--- config.mk ---
export PLATFORM = asap7
export DESIGN_NAME = fetch_sequencer_flat
export DESIGN_NICKNAME = d
export VERILOG_FILES = /design/src/rtl/fetch_sequencer_pkg.sv /design/src/rtl/fetch_sequencer_if.sv /design/src/rtl/fetch_timeout_ctr.sv /design/src/rtl/fetch_sequencer.sv /design/src/flat_wrapper.sv
export SDC_FILE = /design/constraint.sdc
export NUM_CORES = 1
export LEC_CHECK = 0
export BUFFER_PORTS_ARGS = -buffer_cell BUFx2_ASAP7_75t_R
export CAP_MARGIN = 5
export CORE_MARGIN = 2
export CORE_UTILIZATION = 41
export CORNER = TC
export DETAILED_ROUTE_END_ITERATION = 8
export GPL_TIMING_DRIVEN = 0
export PLACE_DENSITY = 0.88
export SLEW_MARGIN = 20
export SYNTH_ARGS = -nofsm -noshare
export SYNTH_HDL_FRONTEND = slang
export SYNTH_SLANG_ARGS = --single-unit
--- constraint.sdc ---
# times in ps, capacitances in fF
create_clock -name clk -period 205 [get_ports clk]
set_input_delay 10.25 -clock clk [delete_from_list [all_inputs] [get_ports clk]]
set_output_delay 10.25 -clock clk [all_outputs]
set_load 2 [all_outputs]
--- src/rtl/fetch_sequencer_pkg.sv ---
// Shared types and sizing for the instruction-fetch sequencer.
// Latency: n/a (definitions only); backpressure: n/a.
package fetch_sequencer_pkg;

    typedef enum logic [2:0] {
        IDLE,
        FETCH,
        ISSUE,
        HALT,
        FAULT
    } state_e;

    localparam int PC_ADDR_W    = 12;
    localparam int MAX_WAIT_DEF = 15;

    function automatic int cnt_width(input int max_wait);
        return $clog2(max_wait + 1);
    endfunction

    localparam int CNT_W = cnt_width(MAX_WAIT_DEF);

endpackage

--- src/rtl/fetch_sequencer_if.sv ---
// Bundles PC control, imem req/ack and decode valid/ready signals of the sequencer.
// Latency: n/a (wiring only); backpressure: carried by imem_ack and ir_ready.
interface fetch_sequencer_if #(
    parameter int N       = 17,
    parameter int INSTR_W = 17
);
    import fetch_sequencer_pkg::*;

    logic                 start;
    logic                 halt_req;
    logic [PC_ADDR_W-1:0] pc_value;
    logic                 pc_write_en;
    logic                 pc_inc_en;
    logic                 pc_clr_en;
    logic [N-1:0]         pc_datain;
    logic                 imem_req;
    logic [PC_ADDR_W-1:0] imem_addr;
    logic                 imem_ack;
    logic [INSTR_W-1:0]   imem_rdata;
    logic [INSTR_W-1:0]   ir_out;
    logic                 ir_valid;
    logic                 ir_ready;
    logic                 branch_valid;
    logic [N-1:0]         branch_target;
    logic                 busy;
    logic                 fault;

    modport master (
        input  start, halt_req, pc_value, imem_ack, imem_rdata,
               ir_ready, branch_valid, branch_target,
        output pc_write_en, pc_inc_en, pc_clr_en, pc_datain,
               imem_req, imem_addr, ir_out, ir_valid, busy, fault
    );

    modport slave (
        output start, halt_req, pc_value, imem_ack, imem_rdata,
               ir_ready, branch_valid, branch_target,
        input  pc_write_en, pc_inc_en, pc_clr_en, pc_datain,
               imem_req, imem_addr, ir_out, ir_valid, busy, fault
    );

endinterface

--- src/rtl/fetch_timeout_ctr.sv ---
// Saturating fetch-wait counter; expired is high during the MAX_WAIT-th enabled cycle.
// Latency: expired is combinational from the count; backpressure: none.
module fetch_timeout_ctr
    import fetch_sequencer_pkg::*;
#(
    parameter int MAX_WAIT = MAX_WAIT_DEF
) (
    input  logic clk,
    input  logic rst_n,
    input  logic clr,
    input  logic en,
    output logic expired
);
    localparam int CW = cnt_width(MAX_WAIT);

    logic [CW-1:0] cnt_q, cnt_d;

    always_comb begin
        cnt_d = cnt_q;
        if (clr) begin
            cnt_d = '0;
        end else if (en && (cnt_q != CW'(MAX_WAIT))) begin
            cnt_d = cnt_q + CW'(1);
        end
    end

    always_ff @(posedge clk or negedge rst_n) begin
        if (!rst_n) begin
            cnt_q <= '0;
        end else begin
            cnt_q <= cnt_d;
        end
    end

    // cnt_q holds the number of already-completed wait cycles
    assign expired = en && (cnt_q == CW'(MAX_WAIT - 1));

endmodule

--- src/rtl/fetch_sequencer.sv ---
// Fetch controller: owns PC controls, fetches over req/ack, issues to decode over valid/ready.
// Latency: ack -> ir_valid one cycle; backpressure: ir_ready=0 holds ISSUE, missing ack faults after MAX_WAIT.
module fetch_sequencer
    import fetch_sequencer_pkg::*;
#(
    parameter int N        = 17,
    parameter int INSTR_W  = 17,
    parameter int MAX_WAIT = MAX_WAIT_DEF
) (
    input  logic              clk,
    input  logic              rst_n,
    fetch_sequencer_if.master bus
);
    state_e             state_q, state_d;
    logic               halt_q, halt_d;
    logic [INSTR_W-1:0] ir_q, ir_d;
    logic               imem_req_q, imem_req_d;
    logic               ir_valid_q, ir_valid_d;
    logic               busy_q, busy_d;
    logic               fault_q, fault_d;

    logic               pc_write, pc_inc, pc_clr;
    logic [N-1:0]       pc_datain;
    logic               in_fetch;
    logic               expired;

    assign in_fetch = (state_q == FETCH);

    fetch_timeout_ctr #(
        .MAX_WAIT (MAX_WAIT)
    ) u_timeout (
        .clk     (clk),
        .rst_n   (rst_n),
        .clr     (!in_fetch || bus.imem_ack),
        .en      (in_fetch && !bus.imem_ack),
        .expired (expired)
    );

    always_comb begin
        state_d   = state_q;
        halt_d    = halt_q;
        ir_d      = ir_q;
        pc_write  = 1'b0;
        pc_inc    = 1'b0;
        pc_clr    = 1'b0;
        pc_datain = '0;

        if (bus.halt_req && (state_q != IDLE) && (state_q != FAULT)) begin
            halt_d = 1'b1;
        end

        case (state_q)
            IDLE: begin
                if (bus.start) begin
                    pc_clr  = 1'b1;
                    state_d = FETCH;
                end
            end
            FETCH: begin
                // an ack in the final permitted cycle still wins over the timeout
                if (bus.imem_ack) begin
                    ir_d    = bus.imem_rdata;
                    pc_inc  = 1'b1;
                    state_d = ISSUE;
                end else if (expired) begin
                    state_d = FAULT;
                end
            end
            ISSUE: begin
                if (bus.branch_valid) begin
                    pc_write  = 1'b1;
                    pc_datain = bus.branch_target;
                    state_d   = halt_q ? HALT : FETCH;
                end else if (bus.ir_ready) begin
                    state_d   = halt_q ? HALT : FETCH;
                end
            end
            HALT: begin
                if (bus.start) begin
                    state_d = FETCH;
                end
            end
            FAULT: begin
                state_d = FAULT;
            end
            default: begin
                state_d = IDLE;
            end
        endcase

        if ((state_d == HALT) && (state_q != HALT)) begin
            halt_d = 1'b0;
        end

        imem_req_d = (state_d == FETCH);
        ir_valid_d = (state_d == ISSUE);
        busy_d     = (state_d == FETCH) || (state_d == ISSUE);
        fault_d    = (state_d == FAULT);
    end

    always_ff @(posedge clk or negedge rst_n) begin
        if (!rst_n) begin
            state_q    <= IDLE;
            halt_q     <= 1'b0;
            ir_q       <= '0;
            imem_req_q <= 1'b0;
            ir_valid_q <= 1'b0;
            busy_q     <= 1'b0;
            fault_q    <= 1'b0;
        end else begin
            state_q    <= state_d;
            halt_q     <= halt_d;
            ir_q       <= ir_d;
            imem_req_q <= imem_req_d;
            ir_valid_q <= ir_valid_d;
            busy_q     <= busy_d;
            fault_q    <= fault_d;
        end
    end

    // PC strobes are combinational; gating with rst_n keeps them low while reset is held
    assign bus.pc_write_en = rst_n && pc_write;
    assign bus.pc_inc_en   = rst_n && pc_inc;
    assign bus.pc_clr_en   = rst_n && pc_clr;
    assign bus.pc_datain   = rst_n ? pc_datain : '0;
    assign bus.imem_addr   = in_fetch ? bus.pc_value : '0;

    assign bus.imem_req    = imem_req_q;
    assign bus.ir_out      = ir_q;
    assign bus.ir_valid    = ir_valid_q;
    assign bus.busy        = busy_q;
    assign bus.fault       = fault_q;

endmodule

--- src/flat_wrapper.sv ---
// flat-port wrapper written by rule: the top's interface ports become plain ports
module fetch_sequencer_flat import fetch_sequencer_pkg::*;
#(
    parameter int N        = 17,
    parameter int INSTR_W  = 17,
    parameter int MAX_WAIT = MAX_WAIT_DEF
)
  (clk, rst_n, bus_start, bus_halt_req, bus_pc_value, bus_imem_ack, bus_imem_rdata, bus_ir_ready, bus_branch_valid, bus_branch_target, bus_pc_write_en, bus_pc_inc_en, bus_pc_clr_en, bus_pc_datain, bus_imem_req, bus_imem_addr, bus_ir_out, bus_ir_valid, bus_busy, bus_fault);
  fetch_sequencer_if #(.N(N), .INSTR_W(INSTR_W)) bus_i ();
  input  logic clk;
  input  logic rst_n;
  input wire logic [$bits(bus_i.start)-1:0] bus_start;
  input wire logic [$bits(bus_i.halt_req)-1:0] bus_halt_req;
  input wire logic [$bits(bus_i.pc_value)-1:0] bus_pc_value;
  input wire logic [$bits(bus_i.imem_ack)-1:0] bus_imem_ack;
  input wire logic [$bits(bus_i.imem_rdata)-1:0] bus_imem_rdata;
  input wire logic [$bits(bus_i.ir_ready)-1:0] bus_ir_ready;
  input wire logic [$bits(bus_i.branch_valid)-1:0] bus_branch_valid;
  input wire logic [$bits(bus_i.branch_target)-1:0] bus_branch_target;
  output wire logic [$bits(bus_i.pc_write_en)-1:0] bus_pc_write_en;
  output wire logic [$bits(bus_i.pc_inc_en)-1:0] bus_pc_inc_en;
  output wire logic [$bits(bus_i.pc_clr_en)-1:0] bus_pc_clr_en;
  output wire logic [$bits(bus_i.pc_datain)-1:0] bus_pc_datain;
  output wire logic [$bits(bus_i.imem_req)-1:0] bus_imem_req;
  output wire logic [$bits(bus_i.imem_addr)-1:0] bus_imem_addr;
  output wire logic [$bits(bus_i.ir_out)-1:0] bus_ir_out;
  output wire logic [$bits(bus_i.ir_valid)-1:0] bus_ir_valid;
  output wire logic [$bits(bus_i.busy)-1:0] bus_busy;
  output wire logic [$bits(bus_i.fault)-1:0] bus_fault;
  assign bus_i.start = bus_start;
  assign bus_i.halt_req = bus_halt_req;
  assign bus_i.pc_value = bus_pc_value;
  assign bus_i.imem_ack = bus_imem_ack;
  assign bus_i.imem_rdata = bus_imem_rdata;
  assign bus_i.ir_ready = bus_ir_ready;
  assign bus_i.branch_valid = bus_branch_valid;
  assign bus_i.branch_target = bus_branch_target;
  assign bus_pc_write_en = bus_i.pc_write_en;
  assign bus_pc_inc_en = bus_i.pc_inc_en;
  assign bus_pc_clr_en = bus_i.pc_clr_en;
  assign bus_pc_datain = bus_i.pc_datain;
  assign bus_imem_req = bus_i.imem_req;
  assign bus_imem_addr = bus_i.imem_addr;
  assign bus_ir_out = bus_i.ir_out;
  assign bus_ir_valid = bus_i.ir_valid;
  assign bus_busy = bus_i.busy;
  assign bus_fault = bus_i.fault;
  fetch_sequencer #(.N(N), .INSTR_W(INSTR_W), .MAX_WAIT(MAX_WAIT)) u_core (.clk(clk), .rst_n(rst_n), .bus(bus_i));
endmodule
# Word level (Yosys, flattened, before mapping)
# Cells that the tools add are included.
# classes
addsub	1
n_eq_ne	12
n_mux	21
n_reduce_logical	19
# ops
operator	n
17-bit two-way mux	3
3-bit two-way mux	5
3-bit by 2-bit equality test with 1-bit output (second input constant)	4
12-bit two-way mux	1
3-bit one-hot mux with 4 select lines	1
1-bit logical AND	9
1-bit two-way mux	8
4-bit two-way mux	2
3-bit by 1-bit equality test with 1-bit output (second input constant)	2
3-bit equality test (second input constant)	2
4-bit by 1-bit adder with 4-bit output (second input constant)	1
4-bit equality test (second input constant)	1
4-bit inequality test (second input constant)	1
2-bit nonzero test	2
3-bit logical NOT	1
3-bit by 2-bit inequality test with 1-bit output (second input constant)	1
3-bit inequality test (second input constant)	1
3-bit nonzero test	1
1-bit logical NOT	2
1-bit logical OR	2
2-bit two-way mux	1
2-bit AND reduction	1
2-bit OR reduction	1
# word_totals
regBits	29
output_inout_bits	53
wordCells	61

# Depth between registers and ports, before layout
# Gate-level depths: netlist of the first run.
# depth
depth_word	9
depth_mapped	7
mapped_depth_nobuf	4

# By module
# From an unflattened synthesis of the first run, not the netlist that was laid out.
# unflattened
hier_cells	172
area_unflattened_um2	22.730
# by_module_without_submodules
module	n_inst	cells_each	area_per_inst_um2	seq_area_each_um2
fetch_sequencer	1	150	19.523	9.098
fetch_timeout_ctr	1	22	3.208	1.516

# Least setup slack after synthesis of the first run
# Ideal clock, no wire load.
# synth_timing
path_type	flip-flop to flip-flop
start	register u_core.state_q[0]
end	register u_core.busy_q (netlist: u_core.bus.busy)
setup_time_ps	26.9
arrival_ps	195.0
t_required_ps	178.1
slack_ps	-16.9
path_stages_with_launch	6
n_path_buf	1
synth_period_minus_slack_ps	221.9
path_cell_list	DFFASRHQNx1 -> BUFx6f -> INVx2 -> AND4x2 -> AOI221x1 -> XNOR2x1
# synth_via
elab_chain_cells	8
# synth_lines
item	line	rtl
from (decl)	fetch_sequencer.sv:14	state_e state_q, state_d;
from (signal assigned)	fetch_sequencer.sv:111	state_q <= state_d;
3-bit by 1-bit equality test with 1-bit output	fetch_sequencer.sv:27, fetch_sequencer.sv:52	
1-bit logical AND	fetch_sequencer.sv:35	.en (in_fetch && !bus.imem_ack),
1-bit logical AND	fetch_timeout_ctr.sv:36	assign expired = en && (cnt_q == CW'(MAX_WAIT - 1));
3-bit two-way mux	fetch_sequencer.sv:65	end else if (expired) begin
3-bit two-way mux	fetch_sequencer.sv:61	if (bus.imem_ack) begin
3-bit one-hot mux with 4 select lines *	fetch_sequencer.sv:52	case (state_q)
3-bit by 1-bit equality test with 1-bit output / 3-bit by 2-bit equality test with 1-bit output (equally long branches)	fetch_sequencer.sv:97	busy_d = (state_d == FETCH) || (state_d == ISSUE);
1-bit logical OR *	fetch_sequencer.sv:97	
named net u_core.busy_d	fetch_sequencer.sv:19	logic busy_q, busy_d;
to (signal assigned)	fetch_sequencer.sv:116	busy_q <= busy_d;
to (decl)	fetch_sequencer.sv:19	
# The timed path passes the listed nets; every way through them passes the cells marked *.
# A chain may end at the register's enable or synchronous reset.

# Worst setup path after layout of the first run
# layout_timing
start	register u_core.state_q[1]
end	output bus_imem_addr[8]
# layout_via
elab_chain_cells	2
# layout_lines
item	line	rtl
3-bit by 1-bit equality test with 1-bit output	fetch_sequencer.sv:27	assign in_fetch = (state_q == FETCH);
12-bit two-way mux	fetch_sequencer.sv:126	assign bus.imem_addr = in_fetch ? bus.pc_value : '0;
to (decl)	flat_wrapper.sv:25	output wire logic [$bits(bus_i.imem_addr)-1:0] bus_imem_addr;
# Every way passes these cells.

==> results.ini, run 1 <==
[clock_network]
clk_path_buf_depth=2
root_buffer=BUFx2
htree_levels=1
cts_buffers=3
cts_tree=built
clock_latency_ps=53
clk_pin_slew_ps=48
cts_sinks=28

[timing]
setup_slack_ps=-87.7
post-route-period-util_pct=143
min_period_ps=293
rsz0062_at_grt=true
maxSlewViolCount=0
fmax_ghz=3.42
holdWs_ps=1.35
worst-slew-pin-transition_ps=125
setup_violations=61
fin_worst_skew_ps=5.19
maxSlewHeadroom_pct=61.1
hold_viol=0

[power_and_ir_drop]
total_power_w=0.00114
p_per_area_mw_per_mm2=25900
power_leakage_nw=46.9
share_comb_of_total_power_pct=69.0
clockPowerShare_pct=7.1
power.internal_w=0.000719
seqPwrFrac_pct=23.8
vdd_drop_max_mv=7.12
power.switching_w=0.000420
swShare_pct=36.9

[drt]
via_per_inst=6.27
dr.pass1.iters=2
drt-m2-wl_um=288
antenna_left=0
wl_m4_um=141
wire_per_inst_um=2.55
drt-initial-drc-count=64
route.detailed.drc=0
wirelength_um=1080
routed-wl-m3_um=545
vias=2647

[status]
violations=negative setup slack
status=finished with violations

[floorplan]
rows=27
die_x_um=11.6
die_h_um=11.6
coreArea_um2=54.3
dieArea_um2=133
top_level_ports=106
start_util_pct=43.0

[critical_path]
path_max_fanout=5
crit_top_cell=BUFx6f
critPathSlowestCell=DFFASRHQNx1
worstSetupPathType=reg2out
end_kind=primary output
crit_required_ps=195
crit_chain=BUFx6f > BUFx6f > AND3x4 > BUFx6f > BUFx12f > BUFx12f > AND2x4 > BUFx6f
cp.arrival_ps=282
cpPeakStageDelay_ps=69
start_kind=register

[place]
hpwl_um=582
io_buffers=104
gp_congestion=0.524
dp_cells=356

[global_route]
grt_pass1_wl_um=1420
gr-total-overflow=0
grt_util_all_layers_pct=8.46
grt_max_degree=29
grt_pass1_vias=2400

[finish]
seqCellArea_um2=10.6
insertedDiodeCount=0
area_delta_synth_final_pct=88.0
nFillCells=181
final_cells=422
fin_util_pct=80.9
drive_gt1_share_pct=63.9
nets=422
multiInputGateArea_um2=10.9

[yosys]
syn-cell-area_um2=23.4
seq_area_frac_synth_pct=45.4
async_flop_share_pct=100
ys_seq_elements=28
synth_area_leaders=DFFASRHQNx1 45%, AND2x2 8.2%, AND3x1 8.2%
postSynthAreaPerCell_um2=0.137
synth-main-ff-cell=DFFASRHQNx1
postSynthCellCount=171
ys_types=27
synthDominantCellAreaShare_pct=45.4
yosysTopAreaCell=DFFASRHQNx1
yosysWarningCount=1

[min_path]
hp-class=in2reg

[job]
max_cap_violations=0

## through the flow
| stage | area [um^2] | TNS, ps | setup slack [ps] |
|---|---|---|---|
| 6_report | 43.9 | -3990 | -87.7 |
| 5_1_grt | 43.9 | -4313 | -94.3 |
| 4_1_cts | 42.9 | -3621 | -86.9 |
| 3_5_place_dp | 34.5 | -1179 | -36.8 |
| 3_3_place_gp | 34.5 | -1070 | -35.5 |
| 2_1_floorplan | 25.4 | -286 | -12.9 |
## cell families (layout without fill, tap and decap cells)
logic type	count (synthesis)	after routing	share of synthesized area, %
flip-flops	28	28	45.4
AO/OA/AOI/OAI	30	30	13.1
other	1	28	0.187
AND/OR/NAND/NOR	68	68	27.9
XOR/XNOR	1	1	0.749
buffers and inverters	43	213	12.7
## synth_stat cells, types with 2 or more instances
master	instances
OR3x1	2
OR2x2	3
BUFx6f	6
AND3x1	22
NAND2x1	5
INVx1	27
BUFx2	4
DFFASRHQNx1	28
AO21x1	17
AND2x4	9
INVx3	2
AND2x2	22
OA21x2	7
INVx2	2
NOR2x1	3
## cells in the final DEF (no fill, tap or decap), drive strengths merged
master | netlist | final
AND2 | 31 | 31
AND3 | 22 | 22
AND4 | 1 | 1
AO21 | 17 | 17
AO22 | 1 | 1
AO33 | 1 | 1
AOI22 | 1 | 1
AOI221 | 1 | 1
BUF | 12 | 182
DFFASRHQN | 28 | 28
INV | 31 | 31
NAND2 | 5 | 5
NOR2 | 3 | 3
OA21 | 7 | 7
OA211 | 1 | 1
OAI21 | 1 | 1
OR2 | 3 | 3
OR3 | 2 | 2
OR4 | 1 | 1
TIEHI | 1 | 28
XNOR2 | 1 | 1
## layout make-up
cell class / count / area share [%]
tie: 28 / 2.79
clock buffer: 4 / 0.896
multi-input combinational: 99 / 24.9
timing repair buffer: 166 / 35.9
sequential: 28 / 24.2
tap: 54 / 3.58
buffer: 12 / 4.31
inverter: 31 / 3.45
## worst max-delay path: cells and delay by family (launching register included)
kind | cells | cell delay [ps]
AND/OR/NAND/NOR | 2 | 42
buffers and inverters | 6 | 114
flip-flops | 1 | 69
## what timing repair did
| action | 4_1_cts | 5_1_grt |
|---|---|---|
| gates cloned | 5 | 0 |
| setup endpoints to repair | 54 | 61 |
| hold buffers | 35 | 1 |
| endpoints found under the hold margin | 47 | 1 |
| setup buffers | 17 | 6 |
| pin swaps | 15 | 7 |
| gates resized for setup | 104 | 18 |
## power by group through the flow
stage | Clock, W | Sequential, W | Combinational (W)
6_report | 0.0000813 | 0.000272 | 0.000787
5_1_grt | 0.0000858 | 0.000274 | 0.000808
4_1_cts | 0.0000805 | 0.000266 | 0.000739
3_5_place_dp | 0 | 0.000272 | 0.000541
3_3_place_gp | 0 | 0.000271 | 0.000534
2_1_floorplan | 0 | 0.000269 | 0.000392
## state kept, by name, summed over array words and instances, names as in the netlist
name / count
u_core.state_q: 3
u_core.bus.ir_valid: 1
u_core.bus.imem_req: 1
u_core.halt_q: 1
u_core.u_timeout.cnt_q: 4
u_core.bus.ir_out: 17
u_core.bus.busy: 1
## per-layer routing
metal | share of wire, % | vias to the layer above | track usage [%]
M1 | - | 899 | -
M2 | 27 | 1330 | 14.7
M3 | 51 | 326 | 18.5
M4 | 13 | 92 | 3.28
M5 | 9.6 | 0 | 4.67
M6 | 0 | 0 | 0
M7 | 0 | - | 0
## worst paths after layout
path                                                        from                                to  slack (ps)  depth (start not counted)
worst max-delay path                 u_core.state_q[1]$_DFF_PN0_                  bus_imem_addr[8]         -88                          8
worst min-delay path                                bus_ir_ready         u_core.halt_q$_DFFE_PN0P_           1                          4
worst max register to register       u_core.state_q[1]$_DFF_PN0_     u_core.bus.imem_req$_DFF_PN0_         -72                          9
worst min register to register  u_core.bus.ir_out[1]$_DFFE_PN0P_  u_core.bus.ir_out[1]$_DFFE_PN0P_          70                          2
max in group asynchronous                                  rst_n     u_core.bus.imem_req$_DFF_PN0_         158                          3
min in group asynchronous                                  rst_n  u_core.bus.ir_out[2]$_DFFE_PN0P_          15                          3
Note: power is estimated with default switching activity, not from simulation.
==> run 2, diff against run 1 <==
--- a/config.mk
+++ b/config.mk
@@ -8,11 +8,12 @@
 export BUFFER_PORTS_ARGS = -buffer_cell BUFx2_ASAP7_75t_R
 export CAP_MARGIN = 5
 export CORE_MARGIN = 2
-export CORE_UTILIZATION = 41
+export CORE_UTILIZATION = 40
 export CORNER = TC
 export DETAILED_ROUTE_END_ITERATION = 8
+export GPL_ROUTABILITY_DRIVEN = 0
 export GPL_TIMING_DRIVEN = 0
-export PLACE_DENSITY = 0.88
+export PLACE_DENSITY = 0.86
 export SLEW_MARGIN = 20
 export SYNTH_ARGS = -nofsm -noshare
 export SYNTH_HDL_FRONTEND = slang
==> run 2 against run 1 <==
Against the previous run:
- count of clock-buffer cells in the layout fell by 1
- the flow still finishes with violations (negative setup slack)
- combinational power fell by 2.8%
- setup slack got worse by 18 ps
==> results.ini, run 2 (synthesized netlist as in run 1, its figures left out) <==
[status]
status=finished with violations
violations=negative setup slack

[drt]
drt-initial-drc-count=38  ; -41%
antenna_left=0  ; unchanged
routed-wl-m3_um=529  ; -2.9%
via_per_inst=6.14  ; -2.2%
route.detailed.drc=0  ; unchanged
drt-m2-wl_um=272  ; -5.6%
wirelength_um=1040  ; -3.4%
wire_per_inst_um=2.45  ; -4.1%
wl_m4_um=122  ; -13%
dr.pass1.iters=4  ; +2
vias=2608  ; -1.5%

[timing]
fin_worst_skew_ps=6.48  ; +1.29 ps
setup_slack_ps=-106  ; -17.9 ps
maxSlewViolCount=0  ; unchanged
min_period_ps=311  ; +17.9 ps
post-route-period-util_pct=152  ; +8.7 points
rsz0062_at_grt=true
hold_viol=0  ; unchanged
fmax_ghz=3.22  ; -5.8%
maxSlewHeadroom_pct=60.6  ; -0.42 points
worst-slew-pin-transition_ps=126  ; +1.36 ps
setup_violations=58  ; -4.9%

[floorplan]
top_level_ports=106  ; unchanged
die_h_um=11.6  ; +0.81%
dieArea_um2=136  ; +1.6%
die_x_um=11.6  ; +0.81%
coreArea_um2=55.1  ; +1.4%
start_util_pct=42.4  ; -0.61 points
rows=27  ; unchanged

[critical_path]
r2r_start=u_core.state_q[1]$_DFF_PN0_
start_kind=register
worst_r2r_endpoint=u_core.bus.ir_out[6]$_DFFE_PN0P_
rrSetupSlack_ps=-74  ; -2 ps
worstSetupPathType=reg2out
crit_required_ps=195  ; about the same
cpPeakStageDelay_ps=77  ; +8 ps
crit_top_cell=BUFx6f
path_max_fanout=6  ; +1
end_kind=primary output
crit_chain=BUFx6f > INVx4 > AND3x4 > AND3x1 > BUFx6f > BUFx6f > AND2x4 > BUFx6f
critPathSlowestCell=DFFASRHQNx1
reg2reg_depth=9  ; unchanged
cp.arrival_ps=300  ; +18 ps

[clock_network]
clock_latency_ps=56  ; +2 ps
cts_tree=built
clk_path_buf_depth=2  ; unchanged
clk_pin_slew_ps=53  ; +5 ps
cts_sinks=28  ; unchanged
htree_levels=1  ; unchanged
cts_buffers=3  ; unchanged
root_buffer=BUFx2

[min_path]
hold_end=u_core.bus.ir_out[7]$_DFFE_PN0P_
min-delay-start=bus_imem_rdata[7]
hold-path-cell-count=4  ; unchanged
hp-class=in2reg

[finish]
insertedDiodeCount=0  ; unchanged
largest_reg_flops=17  ; unchanged
area_delta_synth_final_pct=88.7
final_cell_mix=118 x BUFx2, 45 x BUFx6f, 28 x AND2x4, 28 x DFFASRHQNx1, 28 x TIEHIx1
nets=425  ; +0.71%
drive_gt1_share_pct=63.9  ; about the same
design_area_um2=44.1  ; +0.40%
fin_util_pct=80.0  ; -0.84 points
nFillCells=167  ; -7.7%
layout_commonest_cell=BUFx2

[power_and_ir_drop]
seqPwrFrac_pct=24.6  ; +0.8 points
vdd_drop_max_mv=7.26  ; +2.0%
total_power_w=0.00111  ; -2.7%
share_comb_of_total_power_pct=69.0  ; about the same
clockPowerShare_pct=6.4  ; -0.7 points
power.internal_w=0.000687  ; -4.4%
p_per_area_mw_per_mm2=25100  ; -3.1%
swShare_pct=38.0  ; +1.1 points
power_leakage_nw=47.1  ; +0.53%
power.switching_w=0.000422  ; +0.31%

[global_route]
grt_util_all_layers_pct=7.56  ; -0.90 points
grt_max_degree=29  ; unchanged
grt_pass1_wl_um=1290  ; -8.9%
grt_pass1_vias=2373  ; -1.1%
gr-total-overflow=0  ; unchanged

[place]
hpwl_um=559  ; -4.0%
io_buffers=104  ; unchanged
preCtsSetupSlack_ps=-36.8  ; +0.0848 ps
place_area_um2=34.5  ; unchanged

[job]
max_cap_violations=0  ; unchanged

[run 2: cell type report]
type	count	area, um^2	share of cell area, %
Clock buffer	3	0.219	0.496
Buffer	12	1.90	4.30
Timing Repair Buffer	169	15.8	35.8
Clock inverter	1	0.0729	0.165
Tap cell	54	1.57	3.57
Multi-Input combinational cell	99	11.2	25.4
Inverter	31	1.50	3.40
Sequential cell	28	10.6	24.1
Tie cell	28	1.22	2.78
[run 2: power by group through the flow]
stage / Clock, W / Combinational, W / Sequential, W
after floorplan: 0 / 0.000392 / 0.000269
after global placement: 0 / 0.000533 / 0.000271
after detailed placement: 0 / 0.000539 / 0.000272
after CTS: 0.0000676 / 0.000648 / 0.000266
after global routing: 0.0000742 / 0.000789 / 0.000275
final: 0.0000707 / 0.000765 / 0.000273
[run 2: worst max path at each step]
stage,from,end,slack (ps),depth (start not counted)
global route,u_core.state_q[1]$_DFF_PN0_,bus_pc_datain[12],-113,8
detailed placement,u_core.state_q[0]$_DFF_PN0_,bus_imem_addr[7],-37,8
global placement,u_core.state_q[0]$_DFF_PN0_,bus_imem_addr[8],-35,8
CTS,u_core.state_q[1]$_DFF_PN0_,bus_imem_addr[7],-90,8
finish,u_core.state_q[1]$_DFF_PN0_,bus_pc_datain[12],-106,8
floorplan,u_core.u_timeout.cnt_q[2]$_DFFE_PN0P_,u_core.bus.busy$_DFF_PN0_,-13,4
[run 2: metrics by stage]
| step | cells | hold WS, ps | TNS [ps] |
|---|---|---|---|
| floorplan | 198 | -10.9 | -286 |
| global placement | 356 | 37.3 | -1063 |
| detailed placement | 356 | 36.2 | -1146 |
| CTS | 416 | 0.567 | -3584 |
| global route | 425 | 0.388 | -4681 |
| finish | 425 | 1.39 | -4442 |
[run 2: worst max-delay path: cells and delay by family, from the launching register on]
kind                   cells  cell delay [ps]
buffers and inverters      5               94
and+or+nand+nor            3               70
DFF                        1               77
[run 2: layer usage]
layer  share of wire (%)  GRT usage (%)
M6                     0              0
M2                    26           12.2
M3                    51           17.3
M5                    11           4.37
M7                     0              0
M4                    12           2.85
[run 2: what timing repair did]
item	4_1_cts	5_1_grt
setup endpoints to repair	54	59
gates cloned	2	0
gates resized for setup	74	44
setup buffers	14	8
hold buffers	40	2
hold endpoints to repair	51	4
pin swaps	9	4
==> run 3, diff against run 2 <==
--- a/config.mk
+++ b/config.mk
@@ -14,6 +14,7 @@
 export GPL_ROUTABILITY_DRIVEN = 0
 export GPL_TIMING_DRIVEN = 0
 export PLACE_DENSITY = 0.86
+export REMOVE_ABC_BUFFERS = 1
 export SLEW_MARGIN = 20
 export SYNTH_ARGS = -nofsm -noshare
 export SYNTH_HDL_FRONTEND = slang
==> run 3 against run 2 <==
Against the previous run:
- the flow still finishes with violations (negative setup slack)
- fmax rose by 16%
- cell area fell by 7.4%
- wire length down 17%
- clock power is 15% lower
- final cell count shrank 6.1%
- clock skew fell by 1.2 ps
- combinational power is 11% lower
- sequential share of layout area up 1.9 points
- non-clock buffer count is 32 lower
- power down 8.8%
- register-to-register slack improved by 23 ps
- largest power group unchanged
==> results.ini, run 3 (synthesized netlist as in run 1, its figures left out) <==
[status]
violations=negative setup slack
status=finished with violations

[critical_path]
path_max_fanout=6  ; unchanged
rrSetupSlack_ps=-52  ; +23 ps
r2r_start=u_core.state_q[0]$_DFF_PN0_
reg2reg_depth=7  ; -2
worstSetupPathType=reg2out
end_kind=primary output
critPathCapture=bus_pc_datain[16]
crit_required_ps=195  ; about the same
worst_r2r_endpoint=u_core.bus.busy$_DFF_PN0_
critPathLaunch=u_core.state_q[1]$_DFF_PN0_
cp.arrival_ps=257  ; -44 ps
start_kind=register

[power_and_ir_drop]
vdd_drop_max_mv=7.56  ; +4.2%
seqPwrFrac_pct=26.6  ; +2.0 points
share_comb_of_total_power_pct=67.4  ; -1.6 points
clockPowerShare_pct=6.0  ; -0.4 points
power.switching_w=0.000386  ; -8.5%
power_leakage_nw=39.9  ; -15%
total_power_w=0.00101  ; -8.8%
p_per_area_mw_per_mm2=24800  ; -1.5%
swShare_pct=38.1  ; +0.12 points
power.internal_w=0.000626  ; -8.9%

[global_route]
grt_pass1_vias=2290  ; -3.5%
gr-total-overflow=0  ; unchanged
grt_util_all_layers_pct=7.52  ; -0.041 points
grt_max_degree=29  ; unchanged
grt_pass1_wl_um=1300  ; +0.70%

[finish]
nFillCells=225  ; +35%
insertedDiodeCount=0  ; unchanged
final_cells=399  ; -6.1%
drive_gt1_share_pct=61.4  ; -2.4 points
final_cell_mix=99 x BUFx2, 30 x BUFx6f, 28 x DFFASRHQNx1, 28 x TIEHIx1, 27 x INVx1
largest_reg_flops=17  ; unchanged
area_delta_synth_final_pct=74.7
nets=400  ; -5.9%
layout_commonest_cell=BUFx2

[clock_network]
clk_path_buf_depth=2  ; unchanged
htree_levels=1  ; unchanged
cts_sinks=28  ; unchanged
clk_pin_slew_ps=45  ; -8 ps
cts_tree=built
clock_latency_ps=51  ; -5 ps
cts_buffers=3  ; unchanged
root_buffer=BUFx2

[drt]
route.detailed.drc=0  ; unchanged
wire_per_inst_um=2.17  ; -11%
drt-initial-drc-count=37  ; -2.6%
vias=2407  ; -7.7%
wirelength_um=867  ; -17%
antenna_left=0  ; unchanged
via_per_inst=6.03  ; -1.7%
dr.pass1.iters=3  ; -1

[timing]
min_period_ps=267  ; -43.7 ps
hold_viol=0  ; unchanged
post-route-period-util_pct=130  ; -21 points
fin_worst_skew_ps=5.30  ; -1.18 ps
fmax_ghz=3.75  ; +16%
worst-slew-pin-transition_ps=124  ; -2.03 ps
setup_slack_ps=-62.0  ; +43.7 ps
rsz0062_at_grt=true
setup_violations=61  ; +5.2%
maxSlewViolCount=0  ; unchanged
maxSlewHeadroom_pct=61.3  ; +0.63 points

[place]
hpwl_um=538  ; -3.8%
io_buffers=105  ; +0.96%
dp_cells=345  ; -3.1%

[floorplan]
coreArea_um2=55.1  ; unchanged
top_level_ports=106  ; unchanged
dieArea_um2=136  ; unchanged
start_util_pct=42.4  ; unchanged
die_h_um=11.6  ; unchanged
rows=27  ; unchanged
die_x_um=11.6  ; unchanged

[job]
max_cap_violations=0  ; unchanged

[min_path]
min-delay-start=bus_ir_ready
hp-class=in2reg

## run 3: cell count changes in the layout (fill, tap and decap cells not counted), moves of 2 or more
cell,previous run,this run
AND2x4,28,24
BUFx2,118,99
BUFx12f,5,0
AND2x2,3,7
AND3x4,2,9
BUFx3,15,23
BUFx6f,45,30
OR4x2,0,2
## run 3: worst min path at each step
stage                                       endpoint  slack [ps]  cells past startpoint
floorplan                  u_core.bus.busy$_DFF_PN0_         -11                      0
global placement       u_core.bus.imem_req$_DFF_PN0_          36                      1
finish                     u_core.halt_q$_DFFE_PN0P_           2                      4
detailed placement     u_core.bus.imem_req$_DFF_PN0_          37                      1
CTS                 u_core.bus.ir_out[9]$_DFFE_PN0P_         0.4                      4
global route        u_core.bus.ir_out[4]$_DFFE_PN0P_         0.5                      4
## run 3: final cells by class
cell class,instances,area [um^2],share of cell area (%)
sequential,28,10.6,26.0
timing repair buffer,149,13.4,32.8
clock buffer,3,0.219,0.536
multi-input combinational,106,12.3,30.2
tie,28,1.22,3.00
tap,54,1.57,3.86
inverter,31,1.47,3.61
## run 3: critical path, cell delays in order (launching register included)
cell,delay (ps)
DFFASRHQNx1,80
INVx3,14
AND3x4,34
AND3x4,33
AND2x2,23
BUFx3,19
## run 3: per-layer routing
| layer | vias up | track usage [%] | wire length [um] |
|---|---|---|---|
| M1 | 869 | - | - |
| M2 | 1223 | 13.8 | 254 |
| M3 | 239 | 15.9 | 426 |
| M4 | 74 | 2.11 | 98 |
| M5 | 2 | 4.43 | 86 |
| M6 | 0 | 0.547 | 2 |
| M7 | - | 0 | 0 |
## run 3: power by group through the flow
stage          logic [W]  clock network [W]  registers (W)
2_1_floorplan   0.000294                  0       0.000281
3_3_place_gp    0.000433                  0       0.000285
3_5_place_dp    0.000440                  0       0.000286
4_1_cts         0.000640          0.0000602       0.000268
5_1_grt         0.000709          0.0000646       0.000272
6_report        0.000682          0.0000604       0.000270
## run 3: per-stage QoR
| stage | setup slack (ps) | hold WS [ps] | area, um^2 | setup TNS [ps] | util (%) |
|---|---|---|---|---|---|
| 2_1_floorplan | -97.8 | -10.9 | 23.0 | -2915 | - |
| 3_3_place_gp | -123 | 36.5 | 32.3 | -4568 | 58.5 |
| 3_5_place_dp | -126 | 36.8 | 32.3 | -4677 | 58.5 |
| 4_1_cts | -54.0 | 0.399 | 39.9 | -2033 | 72.5 |
| 5_1_grt | -67.6 | 0.519 | 40.8 | -2828 | 74.1 |
| 6_report | -62.0 | 1.58 | 40.8 | -2571 | 74.1 |
## run 3: timing repair
item,CTS,global route
gates cloned,7,0
pin swaps,36,13
endpoints found under the setup margin,58,61
setup buffers,15,7
endpoints found under the hold margin,46,1
hold buffers,22,1
resized for setup,112,9
